**src/rtl/rf_write_arbiter.sv**
```systemverilog
// Register-file write-port arbiter: writeback has fixed priority, and a starvation counter lets the multi-cycle unit through.
// Optional feature macro RF_WARB_FWD_EN adds a forwarding lookup on the in-flight write.
module rf_write_arbiter #(
    parameter int unsigned STARVE_LIMIT = 4
) (
    input  logic        clk,
    input  logic        rst_n,
    input  logic        wb_valid_i,
    input  logic [4:0]  wb_rd_i,
    input  logic [31:0] wb_data_i,
    output logic        wb_ready_o,
    input  logic        mc_valid_i,
    input  logic [4:0]  mc_rd_i,
    input  logic [31:0] mc_data_i,
    output logic        mc_ready_o,
    output logic        rf_we_o,
    output logic [4:0]  rf_rd_o,
    output logic [31:0] rf_data_o,
`ifdef RF_WARB_FWD_EN
    input  logic [4:0]  fwd_rs_i,
    output logic        fwd_hit_o,
    output logic [31:0] fwd_data_o,
`endif
    output logic        starved_o
);

    localparam logic [3:0] LIMIT_C = 4'(STARVE_LIMIT);

    logic        grant_wb_s;
    logic        grant_mc_s;
    logic [4:0]  sel_rd_s;
    logic [31:0] sel_data_s;
    logic [3:0]  count_r;
    logic [3:0]  count_nxt_s;
    logic        starved_r;
    logic        rf_we_r;
    logic [4:0]  rf_rd_r;
    logic [31:0] rf_data_r;

    // Grant selection: a starved mc beats wb, otherwise wb beats mc.
    always_comb begin
        grant_wb_s = 1'b0;
        grant_mc_s = 1'b0;
        if (starved_r && mc_valid_i) begin
            grant_mc_s = 1'b1;
        end else if (wb_valid_i) begin
            grant_wb_s = 1'b1;
        end else if (mc_valid_i) begin
            grant_mc_s = 1'b1;
        end else begin
            grant_wb_s = 1'b0;
            grant_mc_s = 1'b0;
        end
    end

    // Payload mux for the granted requester.
    always_comb begin
        sel_rd_s   = 5'd0;
        sel_data_s = 32'd0;
        if (grant_mc_s) begin
            sel_rd_s   = mc_rd_i;
            sel_data_s = mc_data_i;
        end else begin
            sel_rd_s   = wb_rd_i;
            sel_data_s = wb_data_i;
        end
    end

    // Next starvation count: counts stalled mc cycles, saturating at the limit.
    always_comb begin
        count_nxt_s = 4'd0;
        if (mc_valid_i && !grant_mc_s) begin
            if (count_r >= LIMIT_C) begin
                count_nxt_s = LIMIT_C;
            end else begin
                count_nxt_s = count_r + 4'd1;
            end
        end else begin
            count_nxt_s = 4'd0;
        end
    end

    // Starvation state and the registered write port.
    always_ff @(posedge clk or negedge rst_n) begin
        if (!rst_n) begin
            count_r   <= 4'd0;
            starved_r <= 1'b0;
            rf_we_r   <= 1'b0;
            rf_rd_r   <= 5'd0;
            rf_data_r <= 32'd0;
        end else begin
            count_r   <= count_nxt_s;
            // Kept as a flag so starved_o comes straight from a flop.
            starved_r <= (count_nxt_s == LIMIT_C);
            if (grant_wb_s || grant_mc_s) begin
                rf_we_r   <= (sel_rd_s != 5'd0);
                rf_rd_r   <= sel_rd_s;
                rf_data_r <= sel_data_s;
            end else begin
                rf_we_r   <= 1'b0;
            end
        end
    end

    assign wb_ready_o = grant_wb_s;
    assign mc_ready_o = grant_mc_s;
    assign rf_we_o    = rf_we_r;
    assign rf_rd_o    = rf_rd_r;
    assign rf_data_o  = rf_data_r;
    assign starved_o  = starved_r;

`ifdef RF_WARB_FWD_EN
    logic fwd_hit_s;

    // Lookup against the write currently on the port; x0 never forwards.
    always_comb begin
        fwd_hit_s = 1'b0;
        if (rf_we_r && (fwd_rs_i == rf_rd_r) && (fwd_rs_i != 5'd0)) begin
            fwd_hit_s = 1'b1;
        end else begin
            fwd_hit_s = 1'b0;
        end
    end

    assign fwd_hit_o  = fwd_hit_s;
    assign fwd_data_o = fwd_hit_s ? rf_data_r : 32'd0;
`endif

endmodule

```
**config.mk**
```make
export PLATFORM = asap7
export DESIGN_NAME = rf_write_arbiter
export DESIGN_NICKNAME = d
export VERILOG_FILES = /design/src/rtl/rf_write_arbiter.sv
export SDC_FILE = /design/constraint.sdc
export NUM_CORES = 1
export LEC_CHECK = 0
export BUFFER_PORTS_ARGS = -buffer_cell BUFx2_ASAP7_75t_R
export CAP_MARGIN = 20
export CORE_MARGIN = 1.5
export CORE_UTILIZATION = 45
export CORNER = WC
export DETAILED_ROUTE_END_ITERATION = 10
export GPL_ROUTABILITY_DRIVEN = 0
export PLACE_DENSITY = 0.84
export SYNTH_ARGS = -nofsm -noshare
export SYNTH_HDL_FRONTEND = slang
export SYNTH_SLANG_ARGS = --single-unit
```
**constraint.sdc**
```tcl
# times in ps, capacitances in fF
create_clock -name clk -period 930 [get_ports clk]
set_input_delay 186 -clock clk [delete_from_list [all_inputs] [get_ports clk]]
set_output_delay 186 -clock clk [all_outputs]
set_load 1 [all_outputs]
```
==> reports/results.txt <==
Worst path slowest cell: BUFx2
Drt first pass iters: 4
Placed cell count: 404
WL M2: 242 um
Hold-fix buffers, CTS: 0
Setup-failing EPs final: 0
Port-buffer cells: 118
Mapped Cells: 203
Pin count of the biggest net entering global routing: 42
Die Footprint: 125 um2
Clock sinks: 41
Via count: 2520
Drt initial violations: 77
Die Y: 11.2 um
Pwr/cell area: 1990 mW/mm2
Avg WL per Cell: 1.83 um
Drc violations: 0
Total CTS buffers: 5
Flop2flop setup slack: 541 ps
Setup bufs post-CTS: 0
Min Tclk post-route: 698 ps
H-tree levels: 2
# nets final: 431
Pleak: 350 nW
Most frequent cells in the layout: BUFx2, DFFASRHQNx1, TIEHIx1
Number of max-cap violations: 0
Worst path most repeated cell: BUFx2
M3 routed WL: 328 um
Critical path cell sequence: BUFx2, INVx4, OA21x2, BUFx2
Sequential share of the synthesized area: 0.516
Commonest non-fill, non-tap cell in the layout: BUFx2
Nature of the critical path endpoint: output pin
Routed WL: 754 um
Worst VDD drop: 582 uV
Via-per-instance ratio: 6.12
Fill cells: 361
Die width: 11.2 um
Routed M4 length: 104 um
Remaining Overflow, GRT: 0
Core Region: 63.8 um2
Non-filler cells in the finished layout: 412
CTS tree: done
Synthesized area: 30.1 um2
Area Growth Syn to Fin: 37.6%
Maximum clock frequency: 1430 MHz
Data arrival, critical path: 512 ps
Setup Crit Path Kind: input port to output pin
PostCTS Resize Cnt: 0
Worst-margin pin slew: 271 ps
Clk root buf: BUFx2
RSZ-0062 raised after global routing: false
IO Count: 119
Max incr delay on CP: 94 ps
Clock transition at the registers of the reported paths: 55 ps
Layout cell share with drive strength beyond 1: 0.410
Hold Crit Class: flip-flop to flip-flop
Number of global-route vias before repair: 2564
Setup tns final: 0 ps
Crit path launch type: input port
Slew Limit Fails: 0
Yosys synthesis warning count: 1
Total Routing Usage GR: 0.0735
WP data required: 744 ps
#FFs+latches synth: 41
ANT cells: 0
Synth unique cells: 23
Status: finished, final reports clean
Synthesized area per cell: 0.148 um2
Fin. Hold Viols: 0
Normalized max-slew margin: 0.153
First-pass GRT wire length: 1200 um
Site Rows: 29
DP Wirelength: 591 um
Final worst path period share: 0.750
Routed Antenna Nets: 0
Crit-path max FO: 41
Clk buf depth: 2
Clock Latency Late Sink: 78 ps
Starting density of the core: 0.472
Clk_skew: 7.57 ps
[flip-flops by register name (all words and copies together) (netlist names)]
register and flops:
rf_data_o 32, rf_we_o 1, rf_rd_o 5, count_r 3
[through the flow]
stage          hold WS, ps   util  power (mW)  area, um2  setup slack, ps
2_1_floorplan          107      -      0.0527       31.9              459
4_1_cts                109  0.649      0.0832       41.4              248
6_report               108  0.649      0.0826       41.4              232
5_1_grt                109  0.649      0.0858       41.4              232
3_3_place_gp           110  0.638      0.0625       40.8              254
3_5_place_dp           112  0.638      0.0629       40.8              249
[final timing paths]
kind,to,from,depth (start not counted)
worst min register to register,count_r[2]$_DFF_PN0_,count_r[0]$_DFF_PN0_,2
worst max register to register,rf_data_o[24]$_DFFE_PN0P_,count_r[2]$_DFF_PN0_,3
max in group asynchronous,rf_rd_o[2]$_DFFE_PN0P_,rst_n,1
worst max-delay path,wb_ready_o,mc_valid_i,4
min in group asynchronous,rf_rd_o[4]$_DFFE_PN0P_,rst_n,1
worst min-delay path,count_r[2]$_DFF_PN0_,count_r[0]$_DFF_PN0_,2
[cells by family after synthesis]
kind of cell,Yosys count,share of synthesized area
buffers and inverters,56,0.108
other,1,0.00145
xor gates and xnor gates,1,0.00533
AOI/OAI and AO/OA,76,0.280
DFF,41,0.516
and+or+nand+nor,28,0.0881
[routing by layer]
layer  part of all wire  global-route usage  vias to the layer above
M7                    0                   0                        -
M6                    0                   0                        0
M5                 0.10              0.0433                        0
M4                 0.14              0.0452                       65
M3                 0.44               0.132                      201
M2                 0.32               0.145                     1280
M1                    -                   -                      974
[power breakdown]
group          switching, mW  internal, mW
clock                 0.0125       0.00831
combinational         0.0111        0.0126
sequential           0.00148        0.0363
total                 0.0251        0.0572
[synthesized netlist by cell type (all sizes together)]
library cell	number	share of area
AO32	29	0.11
OR2	1	0.0039
OA31	5	0.036
OR3	1	0.0029
INV	40	0.060
AO221	3	0.015
AND3	11	0.032
XOR2	1	0.0053
OA21	6	0.020
DFFASRHQN	41	0.52
AND2	2	0.0077
OA211	1	0.0039
NOR2	5	0.015
AO21	32	0.093
NAND2	6	0.019
TIEHI	1	0.0015
BUF	16	0.049
OR5	2	0.0077
[final cells by class]
| type | count | area [um2] | area share |
|---|---|---|---|
| clock buffer | 7 | 0.612 | 0.0148 |
| clock inverter | 1 | 0.0729 | 0.00176 |
| inverter | 40 | 1.79 | 0.0433 |
| multi-input combinational | 105 | 11.3 | 0.272 |
| sequential | 41 | 15.5 | 0.375 |
| tap | 58 | 1.69 | 0.0408 |
| tie | 41 | 1.79 | 0.0433 |
| timing repair buffer | 119 | 8.68 | 0.209 |
[worst max-delay path, delay by kind of cell]
| family | cells | cell delay [ps] |
|---|---|---|
| AO/OA/AOI/OAI | 1 | 93 |
| buffers and inverters | 3 | 201 |
(Power assumes the default switching activity.)
